--- src/rtl/beat_gen.sv ---
// beat_gen: beat (node) timing generator for the hardwired controller.
// Produces one-hot machine-cycle beats w1/w2/w3. Each instruction cycle is
// stretched or shortened on the controller's short/long requests. The block
// also handles run start (qd rising edge), halt (stop), single-step mode and
// a completed-cycle counter for debug display.
//
// Ports:
//   t3       in   system clock, rising edge
//   clr      in   synchronous active-low reset
//   qd       in   start button level; a rising edge starts the sequence
//   step     in   single-step mode: halt after every completed cycle
//   short    in   end the current cycle after w1 (sampled in W1 only)
//   long     in   extend the current cycle to w3 (sampled in W2 only)
//   stop     in   halt after the current beat
//   w1/w2/w3 out  beat outputs, one-hot while running, all 0 when idle
//   running  out  1 whenever a beat is active
//   cyc_cnt  out  completed instruction cycles, wraps modulo 2^CNT_W
//
// state | meaning
// IDLE  | no beat active, waiting for a qd rising edge
// W1    | first beat of a cycle
// W2    | second beat (normal and long cycles)
// W3    | third beat (long cycles only)

module beat_gen #(
  parameter int CNT_W = 16
) (
  input  logic             t3,
  input  logic             clr,
  input  logic             qd,
  input  logic             step,
  input  logic             short,
  input  logic             long,
  input  logic             stop,
  output logic             w1,
  output logic             w2,
  output logic             w3,
  output logic             running,
  output logic [CNT_W-1:0] cyc_cnt
);

  typedef enum logic [1:0] {
    IDLE = 2'd0,
    W1   = 2'd1,
    W2   = 2'd2,
    W3   = 2'd3
  } state_t;

  state_t state;
  state_t nxt;
  logic   qd_q;
  logic   qd_start;
  logic   cyc_done;

  assign qd_start = qd & ~qd_q;

  // cyc_done marks the beat that closes an instruction cycle; it is still
  // asserted when stop or step also ends the run on that same edge.
  always_comb begin
    nxt      = state;
    cyc_done = 1'b0;
    case (state)
      IDLE: begin
        if (qd_start) nxt = W1;
      end
      W1: begin
        if (stop) begin
          nxt      = IDLE;
          cyc_done = short;
        end else if (short) begin
          cyc_done = 1'b1;
          nxt      = step ? IDLE : W1;
        end else begin
          nxt = W2;
        end
      end
      W2: begin
        if (stop) begin
          nxt      = IDLE;
          cyc_done = ~long;
        end else if (long) begin
          nxt = W3;
        end else begin
          cyc_done = 1'b1;
          nxt      = step ? IDLE : W1;
        end
      end
      W3: begin
        cyc_done = 1'b1;
        nxt      = (stop | step) ? IDLE : W1;
      end
      default: nxt = IDLE;
    endcase
  end

  // Outputs are registered decodes of the next state, so they line up with
  // the state register. qd_q resets high so a button held through reset
  // must be released and pressed again to start.
  always_ff @(posedge t3) begin
    if (!clr) begin
      state   <= IDLE;
      qd_q    <= 1'b1;
      w1      <= 1'b0;
      w2      <= 1'b0;
      w3      <= 1'b0;
      running <= 1'b0;
      cyc_cnt <= '0;
    end else begin
      state   <= nxt;
      qd_q    <= qd;
      w1      <= (nxt == W1);
      w2      <= (nxt == W2);
      w3      <= (nxt == W3);
      running <= (nxt != IDLE);
      if (cyc_done) cyc_cnt <= cyc_cnt + CNT_W'(1);
    end
  end

endmodule

--- config.mk ---
export PLATFORM = asap7
export DESIGN_NAME = beat_gen
export DESIGN_NICKNAME = d
export VERILOG_FILES = /design/src/rtl/beat_gen.sv
export SDC_FILE = /design/constraint.sdc
export NUM_CORES = 1
export LEC_CHECK = 0
export BUFFER_PORTS_ARGS = -buffer_cell BUFx3_ASAP7_75t_R
export CAP_MARGIN = 20
export CORE_MARGIN = 0.75
export CORE_UTILIZATION = 40
export CORNER = TC
export CTS_CLUSTER_SIZE = 25
export DETAILED_ROUTE_END_ITERATION = 6
export PLACE_DENSITY = 0.6
export SLEW_MARGIN = 40
export SYNTH_ARGS = -nofsm -noshare
export SYNTH_HDL_FRONTEND = slang
export SYNTH_SLANG_ARGS = --single-unit
--- constraint.sdc ---
# times in ps, capacitances in fF
create_clock -name t3 -period 250 [get_ports t3]
set_input_delay 50 -clock t3 [delete_from_list [all_inputs] [get_ports t3]]
set_output_delay 50 -clock t3 [all_outputs]
set_load 2 [all_outputs]
--- asap7_excerpts/config.mk ---
# Some lines of asap7/config.mk
# The design's config.mk overrides what is set with ?=.
export DONT_USE_CELLS          = *x1p*_ASAP7* *xp*_ASAP7*
export DONT_USE_CELLS          += SDF* ICG*
export MIN_ROUTING_LAYER       ?= M2
export MIN_CLK_ROUTING_LAYER   ?= M4
export MAX_ROUTING_LAYER       ?= M7
--- asap7_excerpts/tech.lef ---
# Some lines of asap7/lef/asap7_tech_1x_201209.lef
LAYER M2
  TYPE ROUTING ;
  DIRECTION HORIZONTAL ;
  WIDTH 0.018 ;
  PITCH 0.045 0.036 ;
END M2
LAYER M3
  TYPE ROUTING ;
  DIRECTION VERTICAL ;
  PITCH 0.036 ;
  WIDTH 0.018 ;
END M3
LAYER M4
  TYPE ROUTING ;
  DIRECTION HORIZONTAL ;
  PITCH 0.048 ;
  WIDTH 0.024 ;
END M4
LAYER M5
  TYPE ROUTING ;
  DIRECTION VERTICAL ;
  PITCH 0.048 ;
  WIDTH 0.024 ;
END M5
LAYER M6
  TYPE ROUTING ;
  DIRECTION HORIZONTAL ;
  PITCH 0.064 ;
  WIDTH 0.032 ;
END M6
LAYER M7
  TYPE ROUTING ;
  DIRECTION VERTICAL ;
  PITCH 0.064 ;
  WIDTH 0.032 ;
  TYPE ROUTING ;
  DIRECTION VERTICAL ;
END M7
# Some lines of asap7/lef/asap7sc7p5t_28_R_1x_220121a.lef
SITE asap7sc7p5t
  CLASS CORE ;
  SIZE 0.054 BY 0.270 ;
END asap7sc7p5t
--- asap7_excerpts/setRC.tcl ---
# Some lines of asap7/setRC.tcl
# Resistance in kohm and capacitance in fF, per um of wire. Final timing uses extracted values instead.
set_layer_rc -layer M2 -resistance 4.62311E-02 -capacitance 1.84542E-01
set_layer_rc -layer M3 -resistance 3.63251E-02 -capacitance 1.53955E-01
set_layer_rc -layer M4 -resistance 2.03083E-02 -capacitance 1.89434E-01
set_layer_rc -layer M5 -resistance 1.93005E-02 -capacitance 1.71593E-01
set_layer_rc -layer M6 -resistance 1.18619E-02 -capacitance 1.76146E-01
set_layer_rc -layer M7 -resistance 1.25311E-02 -capacitance 1.47030E-01
set_wire_rc -signal -resistance 3.23151E-02 -capacitance 1.73323E-01
set_wire_rc -clock -resistance 5.13971E-02 -capacitance 1.44549E-01
--- asap7_excerpts/cells.lib ---
/* An excerpt, not the whole library; the values are those that the flow read. Cells: for some kinds
   of gate, the type with the most instances after synthesis of run 1. It also covers part of the
   worst setup path after layout of run 1. Some of that path's arcs have their delay table, with
   only the index points near the path's slews and loads. Further tables are examples, with their
   first few index points only. Units and nominal conditions, the same in each file, are given once.
   Other cells, attributes and tables are omitted. */
/* asap7/lib/NLDM/asap7sc7p5t_AO_RVT_TT_nldm_211120.lib.gz */
library (asap7sc7p5t_AO_RVT_TT_nldm_211120) {
  delay_model : table_lookup;
  capacitive_load_unit (1,ff);
  leakage_power_unit : "1pW";
  time_unit : "1ps";
  voltage_unit : "1V";
  nom_temperature : 25;
  nom_voltage : 0.7;
  operating_conditions (PVT_0P7V_25C) {
    process : 1;
    temperature : 25;
    voltage : 0.7;
  }
  lu_table_template (delay_template_7x7_x1) {
    variable_1 : input_net_transition;
    variable_2 : total_output_net_capacitance;
  }
  cell (AO21x1_ASAP7_75t_R) {
    area : 0.08748;
    leakage_power () {
      value : 121.333;
    }
    pin (Y) {
      direction : output;
      function : "(A1 * A2) + (B)";
      max_capacitance : 46.08;
    }
    pin (A1) {
      direction : input;
      capacitance : 0.556025;
      rise_capacitance : 0.556025;
      fall_capacitance : 0.547479;
    }
    pin (A2) {
      direction : input;
      capacitance : 0.57002;
      rise_capacitance : 0.57002;
      fall_capacitance : 0.56961;
    }
    pin (B) {
      direction : input;
      capacitance : 0.570737;
      rise_capacitance : 0.56451;
      fall_capacitance : 0.570737;
    }
  }
  cell (AOI21x1_ASAP7_75t_R) {
    area : 0.11664;
    pin (Y) {
      direction : output;
      function : "(!A1 * !B) + (!A2 * !B)";
      max_capacitance : 23.04;
      timing () {
        related_pin : "A2";
        timing_sense : negative_unate;
        timing_type : combinational;
        cell_rise (delay_template_7x7_x1) {
          index_1 ("10, 20, 40");
          index_2 ("0.36, 0.72");
          values ( \
            "10.205, 11.6247", \
            "12.4691, 14.1163", \
            "15.6743, 17.6764" \
          );
        }
      }
    }
    pin (A1) {
      direction : input;
      capacitance : 1.11252;
      rise_capacitance : 1.09883;
      fall_capacitance : 1.11252;
    }
    pin (A2) {
      direction : input;
      capacitance : 0.963289;
      rise_capacitance : 0.963289;
      fall_capacitance : 0.962465;
    }
    pin (B) {
      direction : input;
      capacitance : 1.13437;
      rise_capacitance : 1.13437;
      fall_capacitance : 1.1324;
    }
  }
}
/* asap7/lib/NLDM/asap7sc7p5t_INVBUF_RVT_TT_nldm_220122.lib.gz */
library (asap7sc7p5t_INVBUF_RVT_TT_nldm_211120) {
  power_lut_template (power_template_7x7_x1) {
    variable_1 : input_transition_time;
    variable_2 : total_output_net_capacitance;
  }
  cell (INVx1_ASAP7_75t_R) {
    area : 0.04374;
    leakage_power () {
      value : 51.1588;
    }
    pin (Y) {
      direction : output;
      function : "!A";
      max_capacitance : 46.08;
      internal_power () {
        related_pin : "A";
        rise_power (power_template_7x7_x1) {
          index_1 ("5, 10, 20");
          index_2 ("0.72, 1.44, 2.88");
          values ( \
            "0.121576, 0.124757, 0.126906", \
            "0.116237, 0.119238, 0.120157", \
            "0.114365, 0.116262, 0.120033" \
          );
        }
      }
    }
    pin (A) {
      direction : input;
      capacitance : 0.619928;
      rise_capacitance : 0.619928;
      fall_capacitance : 0.619647;
    }
  }
}
/* asap7/lib/NLDM/asap7sc7p5t_SEQ_RVT_TT_nldm_220123.lib */
library (asap7sc7p5t_SEQ_RVT_TT_nldm_220123) {
  lu_table_template (delay_template_7x7) {
    variable_1 : input_net_transition;
    variable_2 : total_output_net_capacitance;
  }
  power_lut_template (passive_power_template_7x1) {
    variable_1 : input_transition_time;
  }
  cell (DFFHQNx1_ASAP7_75t_R) {
    area : 0.2916;
    leakage_power () {
      value : 229.737;
    }
    pin (QN) {
      direction : output;
      function : "IQN";
      max_capacitance : 46.08;
      timing () {
        related_pin : "CLK";
        timing_sense : non_unate;
        timing_type : rising_edge;
        cell_fall (delay_template_7x7) {
          index_1 ("20, 40");
          index_2 ("0.72, 1.44, 2.88");
          values ( \
            "50.4067, 55.6394, 63.9543", \
            "56.0443, 61.2689, 69.5821" \
          );
        }
      }
    }
    pin (CLK) {
      direction : input;
      capacitance : 0.474736;
      rise_capacitance : 0.474467;
      fall_capacitance : 0.474736;
      internal_power () {
        when : "(!D * !QN)";
        fall_power (passive_power_template_7x1) {
          index_1 ("5, 10, 20");
          values ( \
            "0.573837, 0.570405, 0.564506" \
          );
        }
      }
    }
    pin (D) {
      direction : input;
      capacitance : 0.558822;
      rise_capacitance : 0.558822;
      fall_capacitance : 0.555706;
    }
    ff (IQN,IQNN) {
      clocked_on : "CLK";
      next_state : "!D";
    }
  }
}
/* asap7/lib/NLDM/asap7sc7p5t_SIMPLE_RVT_TT_nldm_211120.lib.gz */
library (asap7sc7p5t_SIMPLE_RVT_TT_nldm_211120) {
  lu_table_template (delay_template_7x7_x1) {
    variable_1 : input_net_transition;
    variable_2 : total_output_net_capacitance;
  }
  cell (AND5x1_ASAP7_75t_R) {
    area : 0.11664;
    leakage_power () {
      value : 82.2591;
    }
    pin (Y) {
      direction : output;
      function : "(A * B * C * D * E)";
      max_capacitance : 368.64;
    }
    pin (A) {
      direction : input;
      capacitance : 0.515454;
      rise_capacitance : 0.513543;
      fall_capacitance : 0.515454;
    }
    pin (B) {
      direction : input;
      capacitance : 0.467662;
      rise_capacitance : 0.467662;
      fall_capacitance : 0.45698;
    }
    pin (C) {
      direction : input;
      capacitance : 0.466734;
      rise_capacitance : 0.466734;
      fall_capacitance : 0.454886;
    }
    pin (D) {
      direction : input;
      capacitance : 0.468173;
      rise_capacitance : 0.468173;
      fall_capacitance : 0.455267;
    }
    pin (E) {
      direction : input;
      capacitance : 0.505024;
      rise_capacitance : 0.505024;
      fall_capacitance : 0.491115;
    }
  }
  cell (OR3x1_ASAP7_75t_R) {
    area : 0.08748;
    leakage_power () {
      value : 98.7865;
    }
    pin (Y) {
      direction : output;
      function : "(A) + (B) + (C)";
      max_capacitance : 46.08;
      timing () {
        related_pin : "B";
        timing_sense : positive_unate;
        timing_type : combinational;
        cell_fall (delay_template_7x7_x1) {
          index_1 ("20, 40, 80");
          index_2 ("2.88, 5.76, 11.52");
          values ( \
            "40.4876, 50.7821, 69.9154", \
            "45.0603, 55.3883, 74.5117", \
            "52.2006, 62.8343, 82.1971" \
          );
        }
      }
    }
    pin (A) {
      direction : input;
      capacitance : 0.591509;
      rise_capacitance : 0.591509;
      fall_capacitance : 0.589412;
    }
    pin (B) {
      direction : input;
      capacitance : 0.553062;
      rise_capacitance : 0.541743;
      fall_capacitance : 0.553062;
    }
    pin (C) {
      direction : input;
      capacitance : 0.553348;
      rise_capacitance : 0.540973;
      fall_capacitance : 0.553348;
    }
  }
  cell (OR4x1_ASAP7_75t_R) {
    area : 0.10206;
    pin (Y) {
      direction : output;
      function : "(A) + (B) + (C) + (D)";
      max_capacitance : 46.08;
      timing () {
        related_pin : "D";
        timing_sense : positive_unate;
        timing_type : combinational;
        cell_fall (delay_template_7x7_x1) {
          index_1 ("20, 40, 80");
          index_2 ("0.72, 1.44");
          values ( \
            "39.549, 43.6281", \
            "42.9612, 47.0284", \
            "47.8582, 52.0525" \
          );
        }
      }
    }
    pin (A) {
      direction : input;
      capacitance : 0.596175;
      rise_capacitance : 0.596175;
      fall_capacitance : 0.592498;
    }
    pin (B) {
      direction : input;
      capacitance : 0.551855;
      rise_capacitance : 0.541074;
      fall_capacitance : 0.551855;
    }
    pin (C) {
      direction : input;
      capacitance : 0.547777;
      rise_capacitance : 0.537029;
      fall_capacitance : 0.547777;
    }
    pin (D) {
      direction : input;
      capacitance : 0.567232;
      rise_capacitance : 0.554792;
      fall_capacitance : 0.567232;
    }
  }
}
After elaboration in Yosys (flattened, before gate mapping)
Index checks and enable logic that the tools add are counted.
{"block": "word_totals", "register_bits": 23, "word_cells": 33, "output_inout_bits": 20}
{"block": "op_classes", "bitwise_logic": 4, "reduce_logical": 2, "addsub": 1, "n_eq_ne": 6, "n_mux": 13}
{"op": "16-bit by 1-bit adder with 16-bit output, second input constant", "count": 1}
{"op": "2-bit 2-to-1 mux", "count": 5}
{"op": "2-bit == test, second input constant", "count": 4}
{"op": "2-bit case mux with 4 select lines", "count": 1}
{"op": "1-bit 2-to-1 mux", "count": 6}
{"op": "2-bit by 1-bit == test with 1-bit output, second input constant", "count": 2}
{"op": "1-bit case mux with 3 select lines", "count": 1}
{"op": "2-bit logical NOT", "count": 1}
{"op": "1-bit NOT", "count": 2}
{"op": "2-bit nonzero test", "count": 1}
{"op": "1-bit AND", "count": 1}
{"op": "1-bit OR", "count": 1}

Depth between registers and ports, before layout
Gate-level depths: netlist of run 1.
{"block": "logic_depth", "word_depth": 5, "depth_mapped": 5, "ltp_nobuf": 4}

Least setup slack after synthesis of run 1
Ideal clock, no wire load.
{"block": "synth_timing", "kind": "flip-flop to flip-flop", "startpoint": "register cyc_cnt[6]", "endpoint": "register cyc_cnt[12]", "path_slack_ps": 9.4, "period_less_slack_ps": 240.6, "stages_incl_launch_ff": 5, "t_arrival_ps": 219.7, "path_buffers": 0, "setup_time_ps": 20.9, "required_time_ps": 229.1, "cell_sequence": "DFFHQNx1 > OR5x1 > OR3x2 > OR4x1 > AOI21x1"}
{"block": "synth_between", "elab_chain_len": 1}
{"element": "start: declaration", "line": "39", "text": "output logic [CNT_W-1:0] cyc_cnt"}
{"element": "start signal: assignment", "line": "115", "text": "if (cyc_done) cyc_cnt <= cyc_cnt + CNT_W'(1);"}
{"element": "16-bit by 1-bit adder with 16-bit output", "line": "115"}
No other way between the ends.
A chain may end at the register's enable or synchronous reset.

Worst setup path in the final report of run 1
{"block": "layout_timing", "startpoint": "register cyc_cnt[2]", "endpoint": "register cyc_cnt[12]"}
The elaborated chain is that of the path after synthesis.

Use of the excerpt's cells after synthesis of run 1
{"cell_type": "INVx1", "count": 28, "area_um2": 1.225}
{"cell_type": "DFFHQNx1", "count": 23, "area_um2": 6.707}
{"cell_type": "AO21x1", "count": 8, "area_um2": 0.700}
{"cell_type": "OR3x1", "count": 7, "area_um2": 0.612}
{"cell_type": "AND5x1", "count": 6, "area_um2": 0.700}
{"cell_type": "OR4x1", "count": 4, "area_um2": 0.408}
{"cell_type": "AOI21x1", "count": 3, "area_um2": 0.350}
{"cell_type": "other types (21)", "count": 51, "area_um2": 5.876}
{"cell_type": "all cells", "count": 130, "area_um2": 16.577}

Slew, load and delay along the final worst setup path of run 1
Loads are pin plus wire capacitance. Wire resistance can move a delay away from a plain table lookup.
{"block": "layout_path_start", "kind": "flip-flop to flip-flop", "launch_clk_at_ps": 48.4}
{"cell_type": "DFFHQNx1", "arc": "CLK->QN", "edges": "rise->fall", "input_wire_delay_ps": 0.0, "input_slew_ps": 39.0, "fanout": 3, "load_cap_fF": 2.00, "arc_delay_ps": 64.1}
{"cell_type": "OR3x1", "arc": "B->Y", "edges": "fall->fall", "input_wire_delay_ps": 0.1, "input_slew_ps": 29.6, "fanout": 8, "load_cap_fF": 6.26, "arc_delay_ps": 54.2}
{"cell_type": "OR3x2", "arc": "B->Y", "edges": "fall->fall", "input_wire_delay_ps": 1.1, "input_slew_ps": 50.7, "fanout": 5, "load_cap_fF": 4.12, "arc_delay_ps": 51.7}
{"cell_type": "OR4x1", "arc": "D->Y", "edges": "fall->fall", "input_wire_delay_ps": 0.4, "input_slew_ps": 25.2, "fanout": 1, "load_cap_fF": 1.11, "arc_delay_ps": 42.6}
{"cell_type": "AOI21x1", "arc": "A2->Y", "edges": "fall->rise", "input_wire_delay_ps": 0.1, "input_slew_ps": 17.1, "fanout": 1, "load_cap_fF": 0.72, "arc_delay_ps": 13.4}
{"block": "layout_capture", "t_arrival_ps": 276.2, "required_time_ps": 286.8, "path_slack_ps": 10.5}

==> results.tsv, run 1 <==
metric	value	unit
Tmin final	239.5	ps
fillers	215	
Post-DP HPWL	229.6	microns
# IOs	27	
startpoint types	flop	
Core Region	39.91	sq um
Data arrival, critical path	276	ps
row cnt	23	
Power, Total	184.8	uW
synthesized area per cell	0.1275	sq um
Hold Vio Cnt, Final	0	
Initial Util	41.54	%
postcts setup bufs	0	
largest cells by area after synthesis	DFFHQNx1 (40%), INVx1 (7.4%), AND5x1 (4.2%), AO21x1 (4.2%), OR3x1 (3.7%)	
worst skew pair latency	50	ps
Port Buffers	26	
Syn-to-layout area delta	27.36	%
GRT overflow	0	
# DRC	0	
maximum clock frequency	4176	MHz
max cap viols	0	
die height	7.937	microns
number of hold buffers added after CTS	0	
Worst Skew	4.915	ps
register area	6.707	sq um
Yosys Warn Count	1	
delay-heaviest family, CP	simple AND/OR/NAND/NOR gates	
required time of the worst setup path	287	ps
total track usage	6.198	%
Synth Cell Area	16.58	sq um
HP Class	primary input to flop	
Clock Path Buffers	2	
Multi-input gate area	8.267	sq um
slowest stage cell, crit path	DFFHQNx1	
unrepaired setup endpoints after global routing	false	
TritonCTS clock tree	built	
power per standard cell area	8751	mW/mm^2
clock slew at reported path FFs	41	ps
Worst VDD drop	2.932	mV
Clock Tree Root	BUFx2	
Critical Path Sink Type	flop	
post-synthesis sequential area ratio	40.46	%
area leader, netlist	DFFHQNx1	
Yosys reg bits	23	
Worst Tran Pin Value	86.46	ps
DIE AREA	63.00	sq um
most common cell after layout, fill and taps aside	BUFx3	
Worst R2R Setup Slack	11	ps
relative slew slack	72.98	%
layout cell share with drive strength beyond 1	38.18	%
Via Count	1222	
status	finished, final reports clean	
most frequent cells in the layout	BUFx3 (36), INVx1 (28), DFFHQNx1 (23)	
fin. max-slew vios	0	
Cells after Synth	130	
largest net degree at the start of global routing	28	
DR iter-0 viols	14	
post_cts resized	0	
n_diodes	0	
critical path's largest stage delay	64	ps
Routed Antenna Nets	0	
Post-layout nets	173	
TritonRoute pass-1 iters	2	
Avg WL per Cell	1.398	microns
CTS H-tree lvls	1	
drt total wl	295	microns
vias per cell	5.791	
CP bufs+invs	0	
fin crit share	95.78	%
Static Leak	21.08	nW
CP max FO	8	
crit-path cells	OR3x1, OR3x2, OR4x1, AOI21x1	
post-synthesis net count	137	
Inserted Clock Buffers	3	
setup total negative slack	0	ps
die width	7.937	microns
critical path class	flop to flop	
Yosys cell types	28	
first-pass GRT wire length	482	microns
number of global-route vias before repair	1178	
GP Congestion	0.4902	
Yosys top cell area share	40.46	%
CTS Sinks	23	
Finish-stage setup viols	0	
[routing by layer]
metal,share of wire [%],wire length [microns],GRT usage (%),up-vias
M2,39,115,12.29,642
M3,51,151,13.08,37
M4,4.4,13,1.876,20
M7,0,0,0,-
M5,5.1,15,2.855,0
M1,-,-,-,523
M6,0,0,0,0
[final cells by class]
| class | instances | share of cell area, % |
|---|---|---|
| Clock buffer | 4 | 2.003 |
| Inverter | 28 | 5.801 |
| Multi-Input combinational cell | 74 | 39.16 |
| Sequential cell | 23 | 31.77 |
| Tap cell | 46 | 6.354 |
| Timing Repair Buffer | 36 | 14.92 |
[worst min-delay path, cell delays in order]
cell and delay [ps]:
BUFx3 14, INVx1 8, NAND2x1 8
[cell families (layout without fill, tap and decap cells)]
logic type / after synthesis / count (layout) / share of synthesized area [%]
xor+xnor: 1 / 1 / 0.9675
simple gates: 40 / 40 / 23.66
buf+inv: 33 / 68 / 9.675
flops: 23 / 23 / 40.46
compound gates: 33 / 33 / 25.24
[state kept, by name (all words and copies together) (netlist names)]
register and flops:
state 2, qd_q 1, w3 1, running 1, w1 1, cyc_cnt 16
w2 1
[final timing paths]
kind               start           to  cells after the start
max           cyc_cnt[2]  cyc_cnt[12]                      4
min                   qd         qd_q                      3
max reg2reg   cyc_cnt[2]  cyc_cnt[12]                      4
min reg2reg  cyc_cnt[12]  cyc_cnt[12]                      1
[power by group]
group / switching [mW] / internal, mW
registers: 0.000595 / 0.109
logic: 0.00671 / 0.00530
clock network: 0.0339 / 0.0292
[cell usage after synthesis, drive strengths merged]
library cell  instances
AO31                  1
OA211                 4
DFFHQN               23
AND5                  6
INV                  28
OA31                  1
OR4                   4
AOI211                2
AOI21                 3
XNOR2                 1
NOR3                  1
AND4                  1
BUF                   5
OR5                   3
AND3                  6
OR2                   1
AO21                 10
OAI21                 5
OA21                  4
OR3                   8
AOI221                1
AO211                 2
NAND2                 3
AND2                  6
NOR2                  1
[per-stage QoR]
| stage | setup WS (ps) | hold slack, ps | instance area (sq um) | instances | util, % |
|---|---|---|---|---|---|
| after floorplan | 9.392 | 53.40 | 16.58 | 130 | - |
| after global placement | 11.24 | 61.63 | 20.69 | 207 | 51.85 |
| after detailed placement | 11.02 | 61.92 | 20.69 | 207 | 51.85 |
| after CTS | 9.910 | 9.323 | 21.11 | 211 | 52.90 |
| after global routing | 1.505 | 8.093 | 21.11 | 211 | 52.90 |
| final | 10.55 | 9.599 | 21.11 | 211 | 52.90 |
Power figures use the tool's default switching activity.
==> inputs of run 2 (changes only) <==
- ABC_AREA: unset -> 1
==> results.tsv, run 2 <==
metric	value	unit	change
Via Count	1086		-11%
max FFs per register	16		unchanged
Synth Flop Type	DFFHQNx1		
largest cells by area after synthesis	DFFHQNx1 (40%), INVx1 (8.0%), NAND2x1 (7.8%), OAI21x1 (7.6%), NOR2x2 (6.9%)		
async set or reset register ratio after synthesis	0	%	unchanged
critical path class	flop to flop		
startpoint types	flop		
Yosys top cell area share	39.79	%	-0.66 points
number of global-route vias before repair	1120		-4.9%
WHS Path Cells	3		unchanged
slowest stage cell, crit path	DFFHQNx1		
required time of the worst setup path	285	ps	-2 ps
layout cell share with drive strength beyond 1	34.30	%	-3.9 points
Int Pwr	146.6	uW	+2.2%
Final Cell Area	21.27	sq um	+0.76%
Avg WL per Cell	1.165	microns	-17%
crit-path cells	AND2x4, INVx3, NAND2x2, NOR2x2, NAND2x2, OAI21x1, AOI21x1		
Biggest register	cyc_cnt		
Yosys Warn Count	1		unchanged
Data arrival, critical path	271	ps	-5 ps
worst skew pair latency	49	ps	about the same
# IOs	27		unchanged
power per standard cell area	9000	mW/mm^2	+2.8%
Hold Vio Cnt, Final	0		unchanged
CTS Sinks	23		unchanged
tightest hold margin	13.58	ps	+3.976 ps
TritonRoute pass-1 iters	2		unchanged
most used cell along the critical path	NAND2x2		
Post-DP HPWL	206.1	microns	-10%
maximum clock frequency	4224	MHz	+1.2%
post-placement cell area	20.59	sq um	-0.49%
DR iter-0 viols	16		+2
fin. max-slew vios	0		unchanged
sw frac	23.41	%	+1.1 points
Clk pwr share	32.8	%	-1.4 points
row cnt	23		unchanged
Initial Util	41.88	%	+0.34 points
top flop regs	cyc_cnt: 16 flops, state: 2 flops		
synthesized area per cell	0.1221	sq um	-4.2%
Cells after Synth	138		+6.2%
TritonCTS clock tree	built		
CP max FO	8		unchanged
Clock Path Buffers	2		unchanged
die height	7.991	microns	+0.68%
Comb pwr share	9.2	%	+2.7 points
# DRC	0		unchanged
Worst Tran Pin Value	81.03	ps	-5.426 ps
first-pass GRT wire length	459	microns	-4.8%
Core Region	40.24	sq um	+0.84%
status	finished, final reports clean		
relative slew slack	74.68	%	+1.7 points
register share of total power	58.0	%	-1.3 points
CTS H-tree lvls	1		unchanged
post-synthesis sequential area ratio	39.79	%	-0.66 points
Layout Utilization	52.86	%	about the same
Inserted Clock Buffers	3		unchanged
post_cts resized	0		unchanged
most common cell in the netlist	INVx1		
Yosys cell types	20		-29%
n_diodes	0		unchanged
delay-heaviest family, CP	simple AND/OR/NAND/NOR gates		
drt total wl	254	microns	-14%
GRT overflow	0		unchanged
area leader, netlist	DFFHQNx1		
GP Congestion	0.4970		+1.4%
Tmin final	236.7	ps	-2.729 ps
fin crit share	94.69	%	-1.1 points
Synth Cell Area	16.85	sq um	+1.7%
largest net degree at the start of global routing	15		-46%
Port Buffers	26		unchanged
post-synthesis net count	145		+5.8%
Post-Layout Cell Count	218		+3.3%
CP bufs+invs	1		+1
most frequent cells in the layout	BUFx3 (32), INVx1 (31), DFFHQNx1 (23)		
P_sw	44.81	uW	+8.7%
Power, Total	191.4	uW	+3.6%
fillers	227		+5.6%
Critical Path Stages	7		+3
dpl cells	211		+1.9%
Post-layout nets	180		+4.0%
clock slew at reported path FFs	41	ps	about the same
Clock Tree Root	BUFx2		
Syn-to-layout area delta	26.21	%	
HP Class	primary input to flop		
Static Leak	19.88	nW	-5.7%
most common cell after layout, fill and taps aside	BUFx3		
DIE AREA	63.86	sq um	+1.4%
most frequent cells after synthesis	INVx1 (31), DFFHQNx1 (23), NAND2x1 (15)		
Worst Skew	5.169	ps	+0.2537 ps
Worst VDD drop	2.799	mV	-4.5%
die width	7.991	microns	+0.68%
Critical Path Sink Type	flop		
Routed Antenna Nets	0		unchanged
critical path's largest stage delay	73	ps	+9 ps
Reg2Reg Depth	7		+3
max cap viols	0		unchanged
total track usage	5.411	%	-0.79 points
vias per cell	4.982		-14%
Finish-stage setup viols	0		unchanged
Yosys reg bits	23		unchanged
run 2: final cells by class:
class	instances	area [sq um]	share of cell area, %
clock buffers	4	0.4228	1.988
inverters	33	1.487	6.991
repair buffers	32	2.799	13.16
multi-input cells	80	8.515	40.03
flip-flops and latches	23	6.707	31.53
well taps	46	1.341	6.306
run 2: cell families (layout without fill, tap and decap cells):
logic type / Yosys count / after routing / synth area share [%]
compound gates: 23 / 23 / 15.92
buf+inv: 35 / 69 / 9.689
flops: 23 / 23 / 39.79
simple gates: 57 / 57 / 34.60
run 2: tightest hold or removal path: cells and delay by family:
family,cells,cell delay (ps)
AND/OR/NAND/NOR,1,9
buffers and inverters,2,24
run 2: power groups by stage:
| stage | sequential (mW) | combinational [mW] | clock [mW] |
|---|---|---|---|
| 3_3_place_gp | 0.116 | 0.0177 | 0 |
| 6_report | 0.111 | 0.0176 | 0.0628 |
| 4_1_cts | 0.111 | 0.0178 | 0.0638 |
| 5_1_grt | 0.111 | 0.0187 | 0.0669 |
| 2_1_floorplan | 0.116 | 0.0131 | 0 |
| 3_5_place_dp | 0.116 | 0.0178 | 0 |
run 2: final timing paths:
| path | start | to | slack [ps] |
|---|---|---|---|
| setup / recovery | state[0] | cyc_cnt[11] | 13 |
| hold / removal | qd | qd_q | 14 |
| hold reg to reg | cyc_cnt[10] | cyc_cnt[10] | 56 |
| setup reg to reg | state[0] | cyc_cnt[11] | 13 |
run 2: per-stage QoR:
step | setup TNS [ps] | setup WS [ps]
floorplan | 0 | 24.77
global placement | 0 | 17.44
detailed placement | 0 | 14.20
CTS | 0 | 11.53
global route | -0.04433 | -0.04433
finish | 0 | 13.28
run 2: what timing repair did:
| item | in CTS | in global routing |
|---|---|---|
| setup buffers | 0 | 3 |
| hold buffers | 0 | 0 |
| endpoints found under the setup margin | 0 | 1 |
run 2: routing by layer:
| metal | up-vias | track usage, % | routed length, microns |
|---|---|---|---|
| M7 | - | 0 | 0 |
| M6 | 0 | 0 | 0 |
| M5 | 0 | 2.941 | 17 |
| M4 | 21 | 2.222 | 15 |
| M3 | 34 | 9.598 | 113 |
| M2 | 547 | 11.89 | 108 |
| M1 | 484 | - | - |
